This run uses the ASAP7 PDK with modified .lib files. The gates' delay, capacitance and power values were changed, so the results differ from those of the original ASAP7. The other PDK files (.lef, .gds, wire RC) are unchanged.

[config.mk]
export PLATFORM = asap7
export DESIGN_NAME = food_spawner
export DESIGN_NICKNAME = d
export VERILOG_FILES = /design/src/rtl/food_spawner.sv
export SDC_FILE = /design/constraint.sdc
export NUM_CORES = 1
export LEC_CHECK = 0
export BC_NLDM_LIB_FILES = /design/modified/asap7sc7p5t_AO_RVT_FF_nldm_211120.lib /design/modified/asap7sc7p5t_INVBUF_RVT_FF_nldm_220122.lib /design/modified/asap7sc7p5t_OA_RVT_FF_nldm_211120.lib /design/modified/asap7sc7p5t_SIMPLE_RVT_FF_nldm_211120.lib /design/modified/asap7sc7p5t_SEQ_RVT_FF_nldm_220123.lib
export BUFFER_PORTS_ARGS = -buffer_cell BUFx2_ASAP7_75t_R
export CAP_MARGIN = 30
export CORE_MARGIN = 1
export CORE_UTILIZATION = 52
export CORNER = BC
export DETAILED_ROUTE_END_ITERATION = 7
export PLACE_DENSITY = 0.77
export SYNTH_ARGS = -nofsm -noshare
export SYNTH_HDL_FRONTEND = slang
export SYNTH_SLANG_ARGS = --single-unit
[constraint.sdc]
# times in ps, capacitances in fF
create_clock -name clk -period 210 [get_ports clk]
set_clock_uncertainty 10 [all_clocks]
set_input_delay 0 -clock clk [delete_from_list [all_inputs] [get_ports clk]]
set_output_delay 0 -clock clk [all_outputs]
set_load 3 [all_outputs]
[src/rtl/food_spawner.sv]
// Turns the free-running random word into a legal food cell, checking snake occupancy through a 1-cycle query port.
// Optional linear fallback search after MAX_TRIES random misses: define FOOD_FALLBACK_SCAN_EN.
module food_spawner #(
    parameter int GRID_W    = 30,
    parameter int GRID_H    = 15,
    parameter int X_BITS    = 5,
    parameter int Y_BITS    = 4,
    parameter int MAX_TRIES = 8
) (
    input  logic              clk,
    input  logic              rst_n,
    input  logic [8:0]        rand_num,
    input  logic              spawn_req,
    output logic              busy,
    output logic              occ_rd,
    output logic [8:0]        occ_addr,
    input  logic              occ_hit,
    output logic [X_BITS-1:0] food_x,
    output logic [Y_BITS-1:0] food_y,
    output logic              food_valid,
    output logic              spawn_fail
);

    typedef enum logic [2:0] {
        S_IDLE,
        S_CAND,
        S_WAIT
`ifdef FOOD_FALLBACK_SCAN_EN
        , S_SCAN_Q,
        S_SCAN_W
`endif
    } state_t;

    state_t            r_state;
    logic [8:0]        r_cand;
    logic [7:0]        r_tries;
    logic              r_ph;
    logic              r_occ_rd;
    logic [8:0]        r_occ_addr;
    logic [X_BITS-1:0] r_food_x;
    logic [Y_BITS-1:0] r_food_y;
    logic              r_food_valid;
    logic              r_spawn_fail;

    logic [X_BITS-1:0] w_cand_x;
    logic [Y_BITS-1:0] w_cand_y;
    logic              w_in_bounds;
    logic [8:0]        w_cand_addr;
    logic [7:0]        w_tries_inc;
    logic              w_exhaust;

    assign w_cand_x    = r_cand[X_BITS-1:0];
    assign w_cand_y    = r_cand[8:X_BITS];
    assign w_in_bounds = (int'(w_cand_x) < GRID_W) && (int'(w_cand_y) < GRID_H);
    assign w_cand_addr = 9'(int'(w_cand_y) * GRID_W + int'(w_cand_x));
    // The try counter saturates so a large MAX_TRIES can never wrap past the limit.
    assign w_tries_inc = (r_tries == 8'hFF) ? 8'hFF : r_tries + 8'd1;
    assign w_exhaust   = (w_tries_inc >= 8'(MAX_TRIES));

`ifdef FOOD_FALLBACK_SCAN_EN
    localparam int CELLS = GRID_W * GRID_H;
    localparam int PW    = 9 + X_BITS + Y_BITS;

    logic              r_last_vld;
    logic [8:0]        r_last_addr;
    logic [X_BITS-1:0] r_last_x;
    logic [Y_BITS-1:0] r_last_y;
    logic [8:0]        r_idx;
    logic [X_BITS-1:0] r_sx;
    logic [Y_BITS-1:0] r_sy;
    logic [8:0]        r_scan_cnt;

    logic [8:0]        w_start_idx;
    logic [X_BITS-1:0] w_start_x;
    logic [Y_BITS-1:0] w_start_y;
    logic [8:0]        w_step_idx;
    logic [X_BITS-1:0] w_step_x;
    logic [Y_BITS-1:0] w_step_y;

    // The scan index travels with its (x,y) so the free cell is known without a divider.
    function automatic logic [PW-1:0] next_cell(input logic [8:0]        idx,
                                                input logic [X_BITS-1:0] x,
                                                input logic [Y_BITS-1:0] y);
        if (int'(idx) == CELLS - 1)
            return '0;
        else if (int'(x) == GRID_W - 1)
            return {idx + 9'd1, {X_BITS{1'b0}}, y + Y_BITS'(1)};
        else
            return {idx + 9'd1, x + X_BITS'(1), y};
    endfunction

    assign {w_start_idx, w_start_x, w_start_y} =
        r_last_vld ? next_cell(r_last_addr, r_last_x, r_last_y)
                   : next_cell(9'd0, {X_BITS{1'b0}}, {Y_BITS{1'b0}});
    assign {w_step_idx, w_step_x, w_step_y} = next_cell(r_idx, r_sx, r_sy);
`endif

    always_ff @(posedge clk or negedge rst_n) begin
        if (!rst_n) begin
            r_state      <= S_IDLE;
            r_cand       <= '0;
            r_tries      <= '0;
            r_ph         <= 1'b0;
            r_occ_rd     <= 1'b0;
            r_occ_addr   <= '0;
            r_food_x     <= '0;
            r_food_y     <= '0;
            r_food_valid <= 1'b0;
            r_spawn_fail <= 1'b0;
`ifdef FOOD_FALLBACK_SCAN_EN
            r_last_vld   <= 1'b0;
            r_last_addr  <= '0;
            r_last_x     <= '0;
            r_last_y     <= '0;
            r_idx        <= '0;
            r_sx         <= '0;
            r_sy         <= '0;
            r_scan_cnt   <= '0;
`endif
        end else begin
            r_occ_rd     <= 1'b0;
            r_occ_addr   <= '0;
            r_spawn_fail <= 1'b0;
            case (r_state)
                S_IDLE: begin
                    if (spawn_req) begin
                        r_cand       <= rand_num;
                        r_tries      <= '0;
                        r_food_valid <= 1'b0;
                        r_state      <= S_CAND;
`ifdef FOOD_FALLBACK_SCAN_EN
                        r_last_vld   <= 1'b0;
`endif
                    end
                end
                S_CAND: begin
                    if (w_in_bounds) begin
                        r_occ_rd   <= 1'b1;
                        r_occ_addr <= w_cand_addr;
                        r_ph       <= 1'b0;
                        r_state    <= S_WAIT;
`ifdef FOOD_FALLBACK_SCAN_EN
                        r_last_vld  <= 1'b1;
                        r_last_addr <= w_cand_addr;
                        r_last_x    <= w_cand_x;
                        r_last_y    <= w_cand_y;
`endif
                    end else begin
                        r_tries <= w_tries_inc;
                        if (w_exhaust) begin
`ifdef FOOD_FALLBACK_SCAN_EN
                            r_idx      <= w_start_idx;
                            r_sx       <= w_start_x;
                            r_sy       <= w_start_y;
                            r_scan_cnt <= '0;
                            r_occ_rd   <= 1'b1;
                            r_occ_addr <= w_start_idx;
                            r_state    <= S_SCAN_Q;
`else
                            r_spawn_fail <= 1'b1;
                            r_state      <= S_IDLE;
`endif
                        end else begin
                            r_cand <= rand_num;
                        end
                    end
                end
                S_WAIT: begin
                    // First WAIT cycle covers the query in flight; the second samples the answer.
                    if (!r_ph) begin
                        r_ph <= 1'b1;
                    end else if (!occ_hit) begin
                        r_food_x     <= w_cand_x;
                        r_food_y     <= w_cand_y;
                        r_food_valid <= 1'b1;
                        r_state      <= S_IDLE;
                    end else begin
                        r_tries <= w_tries_inc;
                        if (w_exhaust) begin
`ifdef FOOD_FALLBACK_SCAN_EN
                            r_idx      <= w_start_idx;
                            r_sx       <= w_start_x;
                            r_sy       <= w_start_y;
                            r_scan_cnt <= '0;
                            r_occ_rd   <= 1'b1;
                            r_occ_addr <= w_start_idx;
                            r_state    <= S_SCAN_Q;
`else
                            r_spawn_fail <= 1'b1;
                            r_state      <= S_IDLE;
`endif
                        end else begin
                            r_cand  <= rand_num;
                            r_state <= S_CAND;
                        end
                    end
                end
`ifdef FOOD_FALLBACK_SCAN_EN
                S_SCAN_Q: begin
                    r_state <= S_SCAN_W;
                end
                S_SCAN_W: begin
                    if (!occ_hit) begin
                        r_food_x     <= r_sx;
                        r_food_y     <= r_sy;
                        r_food_valid <= 1'b1;
                        r_state      <= S_IDLE;
                    end else if (int'(r_scan_cnt) == CELLS - 1) begin
                        r_spawn_fail <= 1'b1;
                        r_state      <= S_IDLE;
                    end else begin
                        r_scan_cnt <= r_scan_cnt + 9'd1;
                        r_idx      <= w_step_idx;
                        r_sx       <= w_step_x;
                        r_sy       <= w_step_y;
                        r_occ_rd   <= 1'b1;
                        r_occ_addr <= w_step_idx;
                        r_state    <= S_SCAN_Q;
                    end
                end
`endif
                default: begin
                    r_state <= S_IDLE;
                end
            endcase
        end
    end

    assign busy       = (r_state != S_IDLE);
    assign occ_rd     = r_occ_rd;
    assign occ_addr   = r_occ_addr;
    assign food_x     = r_food_x;
    assign food_y     = r_food_y;
    assign food_valid = r_food_valid;
    assign spawn_fail = r_spawn_fail;

endmodule

[asap7_excerpts/config.mk]
# Excerpt of asap7/config.mk
# A value set with ?= is a default, which the design's own settings replace.
export DONT_USE_CELLS          = *x1p*_ASAP7* *xp*_ASAP7*
export DONT_USE_CELLS          += SDF* ICG*
export IO_PLACER_H             ?= M4
export IO_PLACER_V             ?= M5
export MIN_ROUTING_LAYER       ?= M2
export MIN_CLK_ROUTING_LAYER   ?= M4
export MAX_ROUTING_LAYER       ?= M7
[asap7_excerpts/tech.lef]
# Excerpt of asap7/lef/asap7_tech_1x_201209.lef
LAYER M1
  TYPE ROUTING ;
  DIRECTION VERTICAL ;
  PITCH 0.036 ;
  WIDTH 0.018 ;
END M1
LAYER M2
  TYPE ROUTING ;
  DIRECTION HORIZONTAL ;
  WIDTH 0.018 ;
  PITCH 0.045 0.036 ;
END M2
LAYER M3
  TYPE ROUTING ;
  DIRECTION VERTICAL ;
  PITCH 0.036 ;
  WIDTH 0.018 ;
END M3
LAYER M4
  TYPE ROUTING ;
  DIRECTION HORIZONTAL ;
  PITCH 0.048 ;
  WIDTH 0.024 ;
END M4
LAYER M5
  TYPE ROUTING ;
  DIRECTION VERTICAL ;
  PITCH 0.048 ;
  WIDTH 0.024 ;
END M5
LAYER M6
  TYPE ROUTING ;
  DIRECTION HORIZONTAL ;
  PITCH 0.064 ;
  WIDTH 0.032 ;
END M6
LAYER M7
  TYPE ROUTING ;
  DIRECTION VERTICAL ;
  PITCH 0.064 ;
  WIDTH 0.032 ;
  TYPE ROUTING ;
  DIRECTION VERTICAL ;
END M7
# Excerpt of asap7/lef/asap7sc7p5t_28_R_1x_220121a.lef
SITE asap7sc7p5t
  CLASS CORE ;
  SIZE 0.054 BY 0.270 ;
END asap7sc7p5t
[asap7_excerpts/setRC.tcl]
# Excerpt of asap7/setRC.tcl
# Resistance in kohm and capacitance in fF, per um of wire. Final timing uses extracted values instead.
set_layer_rc -layer M2 -resistance 4.62311E-02 -capacitance 1.84542E-01
set_layer_rc -layer M3 -resistance 3.63251E-02 -capacitance 1.53955E-01
set_layer_rc -layer M4 -resistance 2.03083E-02 -capacitance 1.89434E-01
set_layer_rc -layer M5 -resistance 1.93005E-02 -capacitance 1.71593E-01
set_layer_rc -layer M6 -resistance 1.18619E-02 -capacitance 1.76146E-01
set_layer_rc -layer M7 -resistance 1.25311E-02 -capacitance 1.47030E-01
set_wire_rc -signal -resistance 3.23151E-02 -capacitance 1.73323E-01
set_wire_rc -clock -resistance 5.13971E-02 -capacitance 1.44549E-01
[asap7_excerpts/modified/cells.lib]
/* Modified .lib (not the original ASAP7 values) */
/* An excerpt, not the whole library; the values are the modified ones that the flow read. Cells:
   for some kinds of gate, the type with the most total area after synthesis of run 1. It also
   covers part of the worst setup path after layout of run 1. Delay tables are given for some arcs
   of that path, cut to the rows and columns near its slews and loads. Of an arc's conditions, only
   those that set its delay on the path are kept. The other tables are samples, cut to their first
   index points. All files have the units and conditions of the first. Everything else is left out.
   */
/* /design/modified/asap7sc7p5t_AO_RVT_FF_nldm_211120.lib (modified) */
library (asap7sc7p5t_AO_RVT_FF_nldm_211120) {
  delay_model : table_lookup;
  capacitive_load_unit (1,ff);
  leakage_power_unit : "1pW";
  time_unit : "1ps";
  voltage_unit : "1V";
  nom_voltage : 0.77;
  lu_table_template (delay_template_7x7_x1) {
    variable_1 : input_net_transition;
    variable_2 : total_output_net_capacitance;
  }
  power_lut_template (power_template_7x7_x1) {
    variable_1 : input_transition_time;
    variable_2 : total_output_net_capacitance;
  }
  cell (AO21x1_ASAP7_75t_R) {
    area : 0.08748;
    leakage_power () {
      value : 118.922;
    }
    pin (Y) {
      direction : output;
      function : "(A1 * A2) + (B)";
      internal_power () {
        related_pin : "B";
        when : "(!A1 * !A2)";
        rise_power (power_template_7x7_x1) {
          index_1 ("5, 10, 20");
          index_2 ("0.72, 1.44");
          values ( \
            "0.0834572, 0.0873834", \
            "0.0794499, 0.0826807", \
            "0.0771036, 0.0800322" \
          );
        }
      }
    }
    pin (A1) {
      direction : input;
      capacitance : 0.613808;
      rise_capacitance : 0.613808;
      fall_capacitance : 0.605481;
    }
    pin (A2) {
      direction : input;
      capacitance : 0.627831;
      rise_capacitance : 0.627831;
      fall_capacitance : 0.627661;
    }
    pin (B) {
      direction : input;
      capacitance : 0.628118;
      rise_capacitance : 0.62055;
      fall_capacitance : 0.628118;
    }
  }
  cell (AO221x1_ASAP7_75t_R) {
    area : 0.1458;
    pin (Y) {
      direction : output;
      function : "(A1 * A2) + (B1 * B2) + (C)";
      timing () {
        related_pin : "C";
        timing_sense : positive_unate;
        timing_type : combinational;
        when : "(A1 * !A2 * B1 * !B2)";
        cell_fall (delay_template_7x7_x1) {
          index_1 ("5, 10");
          index_2 ("1.44, 2.88");
          values ( \
            "22.1315, 26.1409", \
            "23.1974, 27.2044" \
          );
        }
      }
    }
    pin (A1) {
      direction : input;
      capacitance : 0.519154;
      rise_capacitance : 0.511711;
      fall_capacitance : 0.519154;
    }
    pin (A2) {
      direction : input;
      capacitance : 0.48531;
      rise_capacitance : 0.482494;
      fall_capacitance : 0.48531;
    }
    pin (B1) {
      direction : input;
      capacitance : 0.564731;
      rise_capacitance : 0.564717;
      fall_capacitance : 0.564731;
    }
    pin (B2) {
      direction : input;
      capacitance : 0.53221;
      rise_capacitance : 0.53221;
      fall_capacitance : 0.527186;
    }
    pin (C) {
      direction : input;
      capacitance : 0.529068;
      rise_capacitance : 0.521421;
      fall_capacitance : 0.529068;
    }
  }
}
/* /design/modified/asap7sc7p5t_INVBUF_RVT_FF_nldm_220122.lib (modified) */
library (asap7sc7p5t_INVBUF_RVT_FF_nldm_211120) {
  lu_table_template (delay_template_7x7_x1) {
    variable_1 : input_net_transition;
    variable_2 : total_output_net_capacitance;
  }
  cell (BUFx2_ASAP7_75t_R) {
    area : 0.0729;
    leakage_power () {
      value : 96.5462;
    }
    pin (Y) {
      direction : output;
      function : "A";
    }
    pin (A) {
      direction : input;
      capacitance : 0.496256;
      rise_capacitance : 0.496256;
      fall_capacitance : 0.495967;
    }
  }
  cell (BUFx3_ASAP7_75t_R) {
    area : 0.08748;
    pin (Y) {
      direction : output;
      function : "A";
      timing () {
        related_pin : "A";
        timing_sense : positive_unate;
        timing_type : combinational;
        cell_fall (delay_template_7x7_x1) {
          index_1 ("10, 20, 40");
          index_2 ("2.88, 5.76");
          values ( \
            "12.7827, 15.0316", \
            "15.3395, 17.5927", \
            "19.2506, 21.6037" \
          );
        }
      }
    }
    pin (A) {
      direction : input;
      capacitance : 0.596421;
      rise_capacitance : 0.596295;
      fall_capacitance : 0.596421;
    }
  }
  cell (INVx1_ASAP7_75t_R) {
    area : 0.04374;
    leakage_power () {
      value : 43.3795;
    }
    pin (Y) {
      direction : output;
      function : "!A";
      timing () {
        related_pin : "A";
        timing_sense : negative_unate;
        timing_type : combinational;
        cell_rise (delay_template_7x7_x1) {
          index_1 ("5, 10");
          index_2 ("0.72, 1.44");
          values ( \
            "3.65512, 5.04493", \
            "4.69528, 6.22841" \
          );
        }
      }
    }
    pin (A) {
      direction : input;
      capacitance : 0.533298;
      rise_capacitance : 0.533269;
      fall_capacitance : 0.533298;
    }
  }
}
/* /design/modified/asap7sc7p5t_OA_RVT_FF_nldm_211120.lib (modified) */
library (asap7sc7p5t_OA_RVT_FF_nldm_211120) {
  lu_table_template (delay_template_7x7_x1) {
    variable_1 : input_net_transition;
    variable_2 : total_output_net_capacitance;
  }
  power_lut_template (power_template_7x7_x1) {
    variable_1 : input_transition_time;
    variable_2 : total_output_net_capacitance;
  }
  cell (OA21x2_ASAP7_75t_R) {
    area : 0.10206;
    leakage_power () {
      value : 228.498;
    }
    pin (Y) {
      direction : output;
      function : "(A1 * B) + (A2 * B)";
      timing () {
        related_pin : "A1";
        timing_sense : positive_unate;
        timing_type : combinational;
        cell_rise (delay_template_7x7_x1) {
          index_1 ("5, 10");
          index_2 ("1.44, 2.88, 5.76");
          values ( \
            "16.0957, 18.7, 23.1608", \
            "17.5997, 20.2046, 24.662" \
          );
        }
      }
      internal_power () {
        related_pin : "B";
        when : "(!A1 * A2)";
        rise_power (power_template_7x7_x1) {
          index_1 ("5, 10, 20");
          index_2 ("1.44, 2.88, 5.76");
          values ( \
            "0.19899, 0.208199, 0.218461", \
            "0.193583, 0.202181, 0.212988", \
            "0.189224, 0.195377, 0.199166" \
          );
        }
      }
    }
    pin (A1) {
      direction : input;
      capacitance : 0.469951;
      rise_capacitance : 0.463691;
      fall_capacitance : 0.469951;
    }
    pin (A2) {
      direction : input;
      capacitance : 0.492852;
      rise_capacitance : 0.492852;
      fall_capacitance : 0.4928;
    }
    pin (B) {
      direction : input;
      capacitance : 0.483604;
      rise_capacitance : 0.483604;
      fall_capacitance : 0.478232;
    }
  }
}
/* /design/modified/asap7sc7p5t_SIMPLE_RVT_FF_nldm_211120.lib (modified) */
library (asap7sc7p5t_SIMPLE_RVT_FF_nldm_250407) {
  lu_table_template (delay_template_7x7) {
    variable_1 : input_net_transition;
    variable_2 : total_output_net_capacitance;
  }
  cell (AND2x2_ASAP7_75t_R) {
    area : 0.08748;
    cell_leakage_power : 155.362;
    leakage_power () {
      value : 155.362;
    }
    pin (Y) {
      direction : output;
      function : "(A * B)";
      timing () {
        related_pin : "B";
        timing_sense : positive_unate;
        timing_type : combinational;
        cell_rise (delay_template_7x7) {
          index_1 ("5, 10");
          index_2 ("1.44, 2.88, 5.76");
          values ( \
            "10.7689, 12.6274, 15.8228", \
            "11.8455, 13.6958, 16.9012" \
          );
        }
      }
    }
    pin (A) {
      direction : input;
      capacitance : 0.446766;
      rise_capacitance : 0.446766;
      fall_capacitance : 0.437846;
    }
    pin (B) {
      direction : input;
      capacitance : 0.455839;
      rise_capacitance : 0.45515;
      fall_capacitance : 0.455839;
    }
  }
  cell (FAx1_ASAP7_75t_R) {
    area : 0.20412;
    cell_leakage_power : 267.591;
    leakage_power () {
      value : 267.591;
    }
    pin (CON) {
      direction : output;
      function : "(!A * !B) + (!A * !CI) + (!B * !CI)";
    }
    pin (SN) {
      direction : output;
      function : "(A * B * !CI) + (A * !B * CI) + (!A * B * CI) + (!A * !B * !CI)";
    }
    pin (A) {
      direction : input;
      capacitance : 1.81852;
      rise_capacitance : 1.81852;
      fall_capacitance : 1.81685;
    }
    pin (B) {
      direction : input;
      capacitance : 1.99536;
      rise_capacitance : 1.99245;
      fall_capacitance : 1.99536;
    }
    pin (CI) {
      direction : input;
      capacitance : 1.46965;
      rise_capacitance : 1.46765;
      fall_capacitance : 1.46965;
    }
  }
  cell (MAJx2_ASAP7_75t_R) {
    area : 0.13122;
    pin (Y) {
      direction : output;
      function : "(A * B) + (A * C) + (B * C)";
      timing () {
        related_pin : "C";
        timing_sense : positive_unate;
        timing_type : combinational;
        when : "(!A * B)";
        cell_fall (delay_template_7x7) {
          index_1 ("10, 20");
          index_2 ("2.88, 5.76");
          values ( \
            "16.5966, 19.58", \
            "18.3269, 21.3119" \
          );
        }
      }
    }
    pin (A) {
      direction : input;
      capacitance : 0.587479;
      rise_capacitance : 0.587479;
      fall_capacitance : 0.587207;
    }
    pin (B) {
      direction : input;
      capacitance : 1.11312;
      rise_capacitance : 1.10329;
      fall_capacitance : 1.11312;
    }
    pin (C) {
      direction : input;
      capacitance : 0.958583;
      rise_capacitance : 0.956314;
      fall_capacitance : 0.958583;
    }
  }
  cell (NAND2x1_ASAP7_75t_R) {
    area : 0.08748;
    cell_leakage_power : 129.981;
    leakage_power () {
      value : 129.981;
    }
    pin (Y) {
      direction : output;
      function : "(!A) + (!B)";
      timing () {
        related_pin : "A";
        timing_sense : negative_unate;
        timing_type : combinational;
        cell_rise (delay_template_7x7) {
          index_1 ("5, 10");
          index_2 ("0.72, 1.44");
          values ( \
            "6.4366, 8.09848", \
            "7.797, 9.46881" \
          );
        }
      }
    }
    pin (A) {
      direction : input;
      capacitance : 1.01424;
      rise_capacitance : 1.01424;
      fall_capacitance : 0.982591;
    }
    pin (B) {
      direction : input;
      capacitance : 1.01572;
      rise_capacitance : 1.0142;
      fall_capacitance : 1.01572;
    }
  }
  cell (NOR2x1_ASAP7_75t_R) {
    area : 0.08748;
    cell_leakage_power : 82.5712;
    leakage_power () {
      value : 82.5712;
    }
    pin (Y) {
      direction : output;
      function : "(!A * !B)";
      timing () {
        related_pin : "A";
        timing_sense : negative_unate;
        timing_type : combinational;
        cell_rise (delay_template_7x7) {
          index_1 ("5, 10");
          index_2 ("0.72, 1.44, 2.88");
          values ( \
            "3.91273, 5.00209, 7.13275", \
            "4.61554, 5.73967, 7.88099" \
          );
        }
      }
    }
    pin (A) {
      direction : input;
      capacitance : 0.926024;
      rise_capacitance : 0.894838;
      fall_capacitance : 0.926024;
    }
    pin (B) {
      direction : input;
      capacitance : 0.938561;
      rise_capacitance : 0.938561;
      fall_capacitance : 0.936895;
    }
  }
  cell (OR3x1_ASAP7_75t_R) {
    area : 0.08748;
    cell_leakage_power : 96.8329;
    leakage_power () {
      value : 96.8329;
    }
    pin (Y) {
      direction : output;
      function : "(A) + (B) + (C)";
      timing () {
        related_pin : "A";
        timing_sense : positive_unate;
        timing_type : combinational;
        cell_rise (delay_template_7x7) {
          index_1 ("5, 10, 20");
          index_2 ("0.72, 1.44");
          values ( \
            "7.08973, 8.56693", \
            "8.08846, 9.56753", \
            "9.45266, 10.953" \
          );
        }
      }
    }
    pin (A) {
      direction : input;
      capacitance : 0.522956;
      rise_capacitance : 0.522956;
      fall_capacitance : 0.521974;
    }
    pin (B) {
      direction : input;
      capacitance : 0.49055;
      rise_capacitance : 0.481168;
      fall_capacitance : 0.49055;
    }
    pin (C) {
      direction : input;
      capacitance : 0.517014;
      rise_capacitance : 0.50653;
      fall_capacitance : 0.517014;
    }
  }
  cell (TIEHIx1_ASAP7_75t_R) {
    area : 0.04374;
    cell_leakage_power : 1.7124;
    leakage_power () {
      value : 1.7124;
    }
    pin (H) {
      direction : output;
      function : "1";
    }
  }
  cell (XNOR2x2_ASAP7_75t_R) {
    area : 0.16038;
    cell_leakage_power : 154.365;
    leakage_power () {
      value : 154.365;
    }
    pin (Y) {
      direction : output;
      function : "(A * B) + (!A * !B)";
    }
    pin (A) {
      direction : input;
      capacitance : 0.995661;
      rise_capacitance : 0.989764;
      fall_capacitance : 0.995661;
    }
    pin (B) {
      direction : input;
      capacitance : 0.933193;
      rise_capacitance : 0.933193;
      fall_capacitance : 0.84476;
    }
  }
  cell (XOR2x2_ASAP7_75t_R) {
    area : 0.16038;
    pin (Y) {
      direction : output;
      function : "(A * !B) + (!A * B)";
      timing () {
        related_pin : "A";
        timing_sense : non_unate;
        timing_type : combinational;
        cell_rise (delay_template_7x7) {
          index_1 ("5, 10, 20");
          index_2 ("1.44, 2.88");
          values ( \
            "20.4197, 22.705", \
            "21.7168, 24.0057", \
            "23.9726, 26.2635" \
          );
        }
      }
    }
    pin (A) {
      direction : input;
      capacitance : 0.91616;
      rise_capacitance : 0.845221;
      fall_capacitance : 0.91616;
    }
    pin (B) {
      direction : input;
      capacitance : 0.995201;
      rise_capacitance : 0.995201;
      fall_capacitance : 0.989184;
    }
  }
}
/* /design/modified/asap7sc7p5t_SEQ_RVT_FF_nldm_220123.lib (modified) */
library (asap7sc7p5t_SEQ_RVT_FF_nldm_220123) {
  lu_table_template (delay_template_7x7) {
    variable_1 : input_net_transition;
    variable_2 : total_output_net_capacitance;
  }
  power_lut_template (passive_power_template_7x1) {
    variable_1 : input_transition_time;
  }
  cell (DFFASRHQNx1_ASAP7_75t_R) {
    area : 0.37908;
    leakage_power () {
      value : 312.7;
    }
    pin (QN) {
      direction : output;
      function : "IQN";
      timing () {
        related_pin : "CLK";
        timing_sense : non_unate;
        timing_type : rising_edge;
        cell_fall (delay_template_7x7) {
          index_1 ("20, 40, 80");
          index_2 ("2.88, 5.76, 11.52");
          values ( \
            "50.0771, 59.5154, 74.7373", \
            "54.132, 63.5779, 78.8091", \
            "59.5335, 68.9751, 84.2226" \
          );
        }
      }
    }
    pin (CLK) {
      direction : input;
      capacitance : 0.49812;
      rise_capacitance : 0.49812;
      fall_capacitance : 0.497928;
      internal_power () {
        when : "(!D * !RESETN * !SETN * !QN)";
        rise_power (passive_power_template_7x1) {
          index_1 ("5, 10");
          values ( \
            "0.23415, 0.230762" \
          );
        }
      }
    }
    pin (D) {
      direction : input;
      capacitance : 0.617195;
      rise_capacitance : 0.617195;
      fall_capacitance : 0.614306;
    }
    pin (RESETN) {
      direction : input;
      capacitance : 0.79488;
      rise_capacitance : 0.79488;
      fall_capacitance : 0.7923;
    }
    pin (SETN) {
      direction : input;
      capacitance : 1.15282;
      rise_capacitance : 1.15049;
      fall_capacitance : 1.15282;
    }
    ff (IQN,IQNN) {
      clear : "!SETN";
      clocked_on : "CLK";
      next_state : "!D";
      preset : "!RESETN";
    }
  }
}
# results with the modified .lib
The excerpt's cells in the synthesized netlist of run 1
{ "synth_cell_usage": {"columns": ["lib_cell", "count", "total_area_um2"], "rows": [
  ["DFFASRHQNx1", 41, 15.542],
  ["OA21x2", 21, 2.143],
  ["AO21x1", 23, 2.012],
  ["INVx1", 46, 2.012],
  ["AND2x2", 19, 1.662],
  ["XNOR2x2", 9, 1.443],
  ["NAND2x1", 15, 1.312],
  ["BUFx2", 9, 0.656],
  ["OR3x1", 5, 0.437],
  ["FAx1", 2, 0.408],
  ["MAJx2", 3, 0.394],
  ["NOR2x1", 4, 0.350],
  ["AO221x1", 2, 0.292],
  ["BUFx3", 2, 0.175],
  ["XOR2x2", 1, 0.160],
  ["TIEHIx1", 1, 0.044],
  ["other types (16)", 37, 4.330],
  ["all cells", 240, 33.374]
]} }

Worst setup path after layout of run 1, arc by arc
Loads are pin plus wire capacitance. Wire resistance can move a delay away from a plain table lookup.
{ "layout_launch": {"path_kind": "register to register", "launch_clock_arrival_ps": 32.2} }
{ "layout_arcs": {"columns": ["lib_cell", "arc", "edges", "wire_delay_in_ps", "input_transition_ps", "output_load_fF", "cell_delay_ps"], "rows": [
  ["DFFASRHQNx1", "CLK to QN", "rise to fall", 0.0, 23.0, 3.54, 52.8],
  ["BUFx3", "A to Y", "fall to fall", 0.2, 30.2, 5.70, 19.5],
  ["AND3x1", "B to Y", "fall to fall", 0.2, 11.3, 3.34, 14.2],
  ["AO21x1", "B to Y", "fall to fall", 0.2, 14.4, 0.66, 15.8],
  ["AO221x1", "C to Y", "fall to fall", 0.1, 6.6, 2.28, 24.7],
  ["MAJx2", "C to Y", "fall to fall", 0.3, 15.9, 5.10, 19.6],
  ["XOR2x2", "A to Y", "fall to rise", 0.6, 13.6, 0.50, 21.0],
  ["AND2x2", "B to Y", "rise to rise", 0.0, 5.4, 0.68, 9.9]
]} }
{ "layout_path_end": {"arrival_ps": 211.4, "required_ps": 220.2, "path_slack_ps": 8.8} }

# results with the modified .lib
==> impl_metrics.ini, run 1 <==
[placement]
io_buffers = 34
hpwl_um = 428
place_area_um2 = 39.2
place.gp.congestion = 0.543

[yosys]
synthSimpleGateAreaFrac = 0.161
synthArstFlopShare = 1.00
ys_types = 32
yosysSeqAreaShare = 0.466
synth_fa_ha_area_frac = 0.0240
ys_ff_latch = 41
synthFlopType = DFFASRHQNx1
synth-xor-area-share = 0.0481
synth_area_leaders = DFFASRHQNx1 (47%), OA21x2 (6.4%), AO21x1 (6.0%)
synth-compound-area-share = 0.202
synth_cells = 240
syn_area_um2 = 33.4
yosys_warnings = 1
synth_area_leader_cell = DFFASRHQNx1
synth_top_area_frac = 0.466
synth_comb_area_leader = compound AO/OA/AOI/OAI gates
synth.avg_cell_area_um2 = 0.139

[sta]
holdWs_ps = 2.89
fmax_ghz = 4.97
setup_violations = 0
fin_crit_ps = 201
fin_crit_sh = 0.958
rsz0062_at_grt = no
finalHoldViolations = 0
slew_headroom = 0.641
worstMarginPinSlew_ps = 115
finalMaxSlewViolations = 0

[worst_setup_path]
worstSetupStartpointType = flop
reg2reg_depth = 7
crit_path_max_fanout = 7
setup.worst_path.end_class = flop
crit_type = flop to flop
required_ps = 220
arrival_ps = 211

[layout]
final_common_cell = BUFx2
n_antenna_cell = 0
layout_common_cells = BUFx2 (88), INVx1 (45), DFFASRHQNx1 (41), TIEHIx1 (41), AO21x1 (23)
post-route-util = 0.701
fillers = 334
syn_to_final_growth_pct = 30.5
design_area_um2 = 43.6
final_layout_size_suffix_gt1_frac = 0.452
nNetsFinal = 386

[global_route]
grt_max_degree = 42
track_usage = 0.0800
grt_pass1_wl_um = 1020
grt_pass1_vias = 2347
grt-ovfl-total = 0

[die]
io_pins = 35
rows = 29
initial_core_util = 0.537
coreArea_um2 = 62.2
dieWidth_um = 10.0
dieArea_um2 = 100
die_y_um = 10.0

[routing]
drtIter0Drc = 44
drc = 0
vias = 2452
drt_first_pass_iters = 4
wirelength_um = 625
ant_nets = 0
wl_per_cell_um = 1.45
vias_per_cell = 5.70

[clock_tree]
cts_max_level = 2
cts.sinks = 41
cts_tree = built
cts_buffers = 5
cts_buffer_depth = 2
clock_latency_ps = 33
clk_pin_slew_worst_paths_ps = 23
cts-root-buf = BUFx2

[hold_path]
min_delay_path_depth = 6
hold_class = input pin to flop

[run_status]
status = complete, no violations

[power_and_ir_drop]
leakagePower_nw = 31.8
peakVddDrop_mv = 10.6
p_per_area_mw_per_mm2 = 37700

[job]
maxCapViolCount = 0
==> synth_stat cells (all sizes together) (4+ instances only) <==
library cell	number
NOR2	4
INV	46
OR2	4
OR4	4
OA21	21
XNOR2	9
DFFASRHQN	41
AO21	23
BUF	14
NAND2	15
OR3	5
AND2	19
AND3	6
==> metal layers <==
layer / wire length, µm / global-route usage
M7: 0 / 0
M3: 311 / 0.164
M4: 72 / 0.0347
M6: 0 / 0
M5: 17 / 0.0247
M2: 224 / 0.166
==> metrics by stage <==
step / TNS [ps] / setup slack (ps) / instances / total power, W
after floorplan: -6.63 / -3.64 / 280 / 0.00124
after global placement: 0 / 11.5 / 371 / 0.00141
after detailed placement: 0 / 8.08 / 371 / 0.00142
after CTS: 0 / 3.72 / 427 / 0.00162
after global routing: 0 / 4.27 / 430 / 0.00171
final: 0 / 8.82 / 430 / 0.00164
==> cells by family (layout without fill, tap and decap cells) <==
logic type / count (synthesis) / in the layout
buffers and inverters: 60 / 152
adders and majority gates: 5 / 5
other: 1 / 41
and+or+nand+nor: 60 / 60
xor gates and xnor gates: 10 / 10
AOI/OAI and AO/OA: 63 / 63
DFF: 41 / 41
==> sequential cells by signal, indices dropped and copies added, names as in the netlist <==
register,flops
r_cand,9
occ_addr,9
food_y,4
r_state,2
food_valid,1
r_tries,8
spawn_fail,1
occ_rd,1
r_ph,1
food_x,5
==> where the power goes <==
part	internal [W]	switching (W)	leakage [nW]	total (W)
Sequential	0.000287	0.0000589	7.44	0.000346
Combinational	0.000593	0.000569	23.9	0.00116
Clock	0.0000390	0.0000955	0.420	0.000134
==> what timing repair did <==
| item | in CTS | in global routing |
|---|---|---|
| gates resized for setup | 0 | 1 |
| setup endpoints to repair | 0 | 3 |
| hold buffers | 48 | 0 |
| hold endpoints to repair | 54 | 0 |
| setup buffers | 0 | 3 |
==> final timing paths <==
path,from,endpoint,slack (ps)
min in group asynchronous,rst_n,r_tries[6],3
setup reg to reg,r_cand[6],occ_addr[5],9
setup / recovery,r_cand[6],occ_addr[5],9
max in group asynchronous,rst_n,r_tries[0],157
hold reg to reg,r_cand[0],occ_addr[0],34
hold / removal,rand_num[3],r_cand[3],3
==> worst max-delay path, stage by stage, from the launching register on <==
cell and delay (ps):
DFFASRHQNx1 53, BUFx3 19, AND3x1 14, AO21x1 16, AO221x1 25, MAJx2 20
XOR2x2 21, AND2x2 10
==> area by class of cell <==
cell class	instances	area (µm²)	share of cell area
timing repair buffer	98	7.38	0.169
clock inverter	2	0.146	0.00335
multi-input combinational	138	14.5	0.334
inverter	46	2.03	0.0465
clock buffer	6	0.437	0.0100
tie	41	1.79	0.0412
tap	58	1.69	0.0388
sequential	41	15.5	0.357
No activity file was read; power rests on OpenSTA's default activity.
==> run 2: changes to the inputs <==
- SETUP_SLACK_MARGIN: unset -> 30.0
# results with the modified .lib
==> impl_metrics.ini, run 2 (same netlist as run 1, synthesis figures left out) <==
[run_status]
status = finished with violations
violations = negative hold slack

[layout]
final_common_cell = BUFx2
design_area_um2 = 45.0
final_layout_size_suffix_gt1_frac = 0.471
nNetsFinal = 394
layout_common_cells = BUFx2 (87), INVx1 (45), DFFASRHQNx1 (41), TIEHIx1 (41)
post-route-util = 0.724
fillers = 316
fin_cells = 438
syn_to_final_growth_pct = 34.9
n_antenna_cell = 0

[power_and_ir_drop]
leakagePower_nw = 34.2
p_per_area_mw_per_mm2 = 37900
peakVddDrop_mv = 10.4

[placement]
io_buffers = 34
dpl_worst_slack_ps = 6.28
place_area_um2 = 39.8
place.gp.congestion = 0.557
place_inst = 373
hpwl_um = 450

[worst_setup_path]
required_ps = 229
setup.worst_path.end_class = flop
crit_path_max_fanout = 3
rr_startpoint = r_cand[7]
worstSetupStartpointType = flop
crit_type = flop to flop
endpoint = occ_addr[6]
worstPathCellList = BUFx3 > FAx1 > INVx1 > MAJx2 > AO221x1 > OR3x1 > OA211x2 > OA21x2
worst_path_max_delay_cell = DFFASRHQNx1
cp_slowest_stage_delay_ps = 44
rrSetupSlack_ps = 14
reg2reg_depth = 8
timing.rr.end = occ_addr[6]
startpoint = r_cand[7]
arrival_ps = 214

[clock_tree]
cts-root-buf = BUFx2
cts_tree = built
clk_pin_slew_worst_paths_ps = 24
cts_buffer_depth = 2
cts.sinks = 41
cts_max_level = 2
clock_latency_ps = 32
cts_buffers = 5

[sta]
finalHoldViolations = 5
fmax_ghz = 5.11
fin_crit_sh = 0.932
setup_violations = 0
fin_crit_ps = 196
holdWs_ps = -1.20
worst_slack_ps = 14.2
slew_headroom = 0.650
rsz0062_at_grt = yes
finalMaxSlewViolations = 0
worstMarginPinSlew_ps = 112

[die]
rows = 29
initial_core_util = 0.537
io_pins = 35
dieArea_um2 = 100
die_y_um = 10.0
coreArea_um2 = 62.2
dieWidth_um = 10.0

[global_route]
grt-ovfl-total = 0
grt_pass1_wl_um = 1090
track_usage = 0.0842
grt_pass1_vias = 2446
grt_max_degree = 42

[routing]
vias_per_cell = 5.80
vias = 2542
wirelength_um = 651
drc = 0
ant_nets = 0
drt_first_pass_iters = 2
drtIter0Drc = 69
wl_per_cell_um = 1.49

[job]
maxCapViolCount = 0

[hold_path]
hold_class = input pin to asynchronous set/reset pin
==> run 2: cell types whose count changed in the layout (fill, tap and decap cells not counted), sizes merged <==
cell,previous run,this run
BUF,104,112
==> run 2: worst min path at each step <==
stage                start         end  slack (ps)
6_report             rst_n  r_tries[7]          -1
5_1_grt              rst_n  r_tries[6]         0.3
4_1_cts              rst_n  r_tries[7]        0.03
3_5_place_dp   rand_num[8]   r_cand[8]           2
3_3_place_gp   rand_num[8]   r_cand[8]           2
2_1_floorplan        rst_n  food_valid         -27
==> run 2: worst max-delay path, delay by kind of cell (launching register included) <==
family / cells / cell delay, ps
buffers and inverters: 2 / 22
adders and majority gates: 2 / 36
and+or+nand+nor: 1 / 17
DFF: 1 / 44
AOI/OAI and AO/OA: 3 / 63
==> run 2: cell type report <==
type	count	area, µm²	area share
Tie cell	41	1.79	0.0398
Timing Repair Buffer	106	8.21	0.182
Sequential cell	41	15.5	0.345
Multi-Input combinational cell	138	15.1	0.336
Clock buffer	6	0.437	0.00972
Inverter	46	2.08	0.0463
Clock inverter	2	0.146	0.00324
Tap cell	58	1.69	0.0376
==> run 2: stage by stage <==
stage          setup TNS, ps  hold slack, ps  total power, W
6_report                   0           -1.20         0.00171
5_1_grt                    0           0.255         0.00178
4_1_cts                    0          0.0322         0.00167
3_5_place_dp               0            1.84         0.00146
3_3_place_gp               0            1.72         0.00145
2_1_floorplan          -6.63           -26.6         0.00127
==> run 2: power by group <==
| part | switching [W] | internal, W |
|---|---|---|
| logic | 0.000589 | 0.000637 |
| clock network | 0.0000941 | 0.0000394 |
| registers | 0.0000599 | 0.000287 |
==> run 2: repair_timing <==
action | CTS | global route
endpoints found under the setup margin | 16 | 21
hold buffers | 47 | 0
pin swaps | 4 | 8
setup buffers | 8 | 2
cloned | 0 | 0
resized for setup | 4 | 5
hold endpoints to repair | 54 | 0
==> run 2: routing by layer <==
layer  routed length (µm)  share of wire  global-route usage
M2                    226           0.35               0.168
M3                    346           0.53               0.188
M4                     68           0.10              0.0347
M5                     10          0.015              0.0162
M6                      0              0                   0
M7                      0              0                   0
==> run 3: changes to the inputs <==
- PLACE_DENSITY: 0.77 -> 0.78
# results with the modified .lib
==> impl_metrics.ini, run 3 (same netlist as run 1, synthesis figures left out) <==
[routing]
vias = 2522
wl_m2_um = 218
drc = 0
m4WireLength_um = 64
wl_per_cell_um = 1.45
wirelength_um = 639
drt_first_pass_iters = 4
ant_nets = 0
m3_length_um = 338
vias_per_cell = 5.71
drtIter0Drc = 47

[placement]
dpl_worst_slack_ps = 10.6
place_inst = 372
io_buffers = 34
hpwl_um = 427
place.gp.congestion = 0.551

[layout]
nNetsFinal = 398
fin_cells = 442
final_common_cell = BUFx2
syn_to_final_growth_pct = 36.5
layout_common_cells = BUFx2 (87), INVx1 (45), DFFASRHQNx1 (41), TIEHIx1 (41), BUFx3 (24)
fillers = 339
post-route-util = 0.733
final_layout_size_suffix_gt1_frac = 0.479
n_antenna_cell = 0

[global_route]
grt-ovfl-total = 0
track_usage = 0.0790
grt_pass1_vias = 2322
grt_pass1_wl_um = 1010
grt_max_degree = 42

[power_and_ir_drop]
leakagePower_nw = 34.9
peakVddDrop_mv = 9.31
p_per_area_mw_per_mm2 = 37900
finalPower_w = 0.00172

[clock_tree]
clk_pin_slew_worst_paths_ps = 23
cts.sinks = 41
cts_buffers = 5
cts_max_level = 2
clock_latency_ps = 32
cts-root-buf = BUFx2
cts_tree = built
cts_buffer_depth = 2

[run_status]
status = complete, no violations

[die]
dieWidth_um = 10.0
rows = 29
io_pins = 35
initial_core_util = 0.537
dieArea_um2 = 100
coreArea_um2 = 62.2
die_y_um = 10.0

[sta]
holdWs_ps = 2.98
setup_violations = 0
slew_headroom = 0.660
worstMarginPinSlew_ps = 109
finalHoldViolations = 0
finalMaxSlewViolations = 0
worst_slack_ps = 12.1
fin_crit_ps = 198
fmax_ghz = 5.05
fin_crit_sh = 0.942
rsz0062_at_grt = yes

[worst_setup_path]
arrival_ps = 218
worstSetupStartpointType = flop
required_ps = 230
setup.worst_path.end_class = flop
crit_type = flop to flop
crit_path_max_fanout = 3

[hold_path]
hold_class = input pin to flop

[job]
maxCapViolCount = 0
## run 3: cell count changes in the layout (fill, tap and decap cells not counted), sizes merged
cell,change
BUF,+2
INV,+1
OR2,+1
## run 3: where the power goes
group,switching (W),internal [W],leakage [nW]
clock,0.0000987,0.0000363,0.480
combinational,0.000595,0.000651,26.9
sequential,0.0000560,0.000287,7.44
total,0.000750,0.000974,34.9
## run 3: stage by stage
step / TNS [ps] / instance area [µm²]
6_report: 0 / 45.5
2_1_floorplan: -6.63 / 35.6
3_5_place_dp: 0 / 39.7
3_3_place_gp: 0 / 39.7
4_1_cts: 0 / 44.5
5_1_grt: 0 / 45.5
## run 3: cell type report
type                            instances  area, µm²  share of cell area
Sequential cell                        41       15.5               0.341
Multi-Input combinational cell        139       15.3               0.336
Timing Repair Buffer                  109       8.51               0.187
Inverter                               46       2.08              0.0458
Tie cell                               41       1.79              0.0394
Tap cell                               58       1.69              0.0371
Clock buffer                            5      0.365             0.00800
Clock inverter                          3      0.248             0.00544
## run 3: metal layers
metal | share of wire | GRT usage | up-vias
M7 | 0 | 0 | -
M6 | 0 | 0 | 0
M5 | 0.027 | 0.0230 | 0
M4 | 0.10 | 0.0282 | 18
M3 | 0.53 | 0.176 | 118
M2 | 0.34 | 0.155 | 1378
M1 | - | - | 1008
## run 3: worst paths after layout
| path | start | end | slack, ps | depth (start not counted) |
|---|---|---|---|---|
| setup / recovery | r_cand[6] | occ_addr[6] | 12 | 8 |
| hold / removal | rand_num[8] | r_cand[8] | 3 | 6 |
| setup reg to reg | r_cand[6] | occ_addr[6] | 12 | 8 |
| hold reg to reg | food_y[1] | food_y[1] | 35 | 2 |
| max in group asynchronous | rst_n | r_cand[5] | 159 | 5 |
| min in group asynchronous | rst_n | r_tries[0] | 6 | 5 |
## run 3: worst max-delay path: stages (launching register included)
cell and delay [ps]:
DFFASRHQNx1 44, BUFx3 15, FAx1 23, INVx1 8, MAJx2 14, AO221x1 20
OR3x1 17, OA211x2 26, OA21x2 17
## run 3: timing repair
action                                  4_1_cts  5_1_grt
endpoints found under the hold margin        54        0
setup buffers                                 6        7
endpoints found under the setup margin       20       30
pin swaps                                     4       12
cloned                                        1        0
resized for setup                             2        9
hold buffers                                 48        0
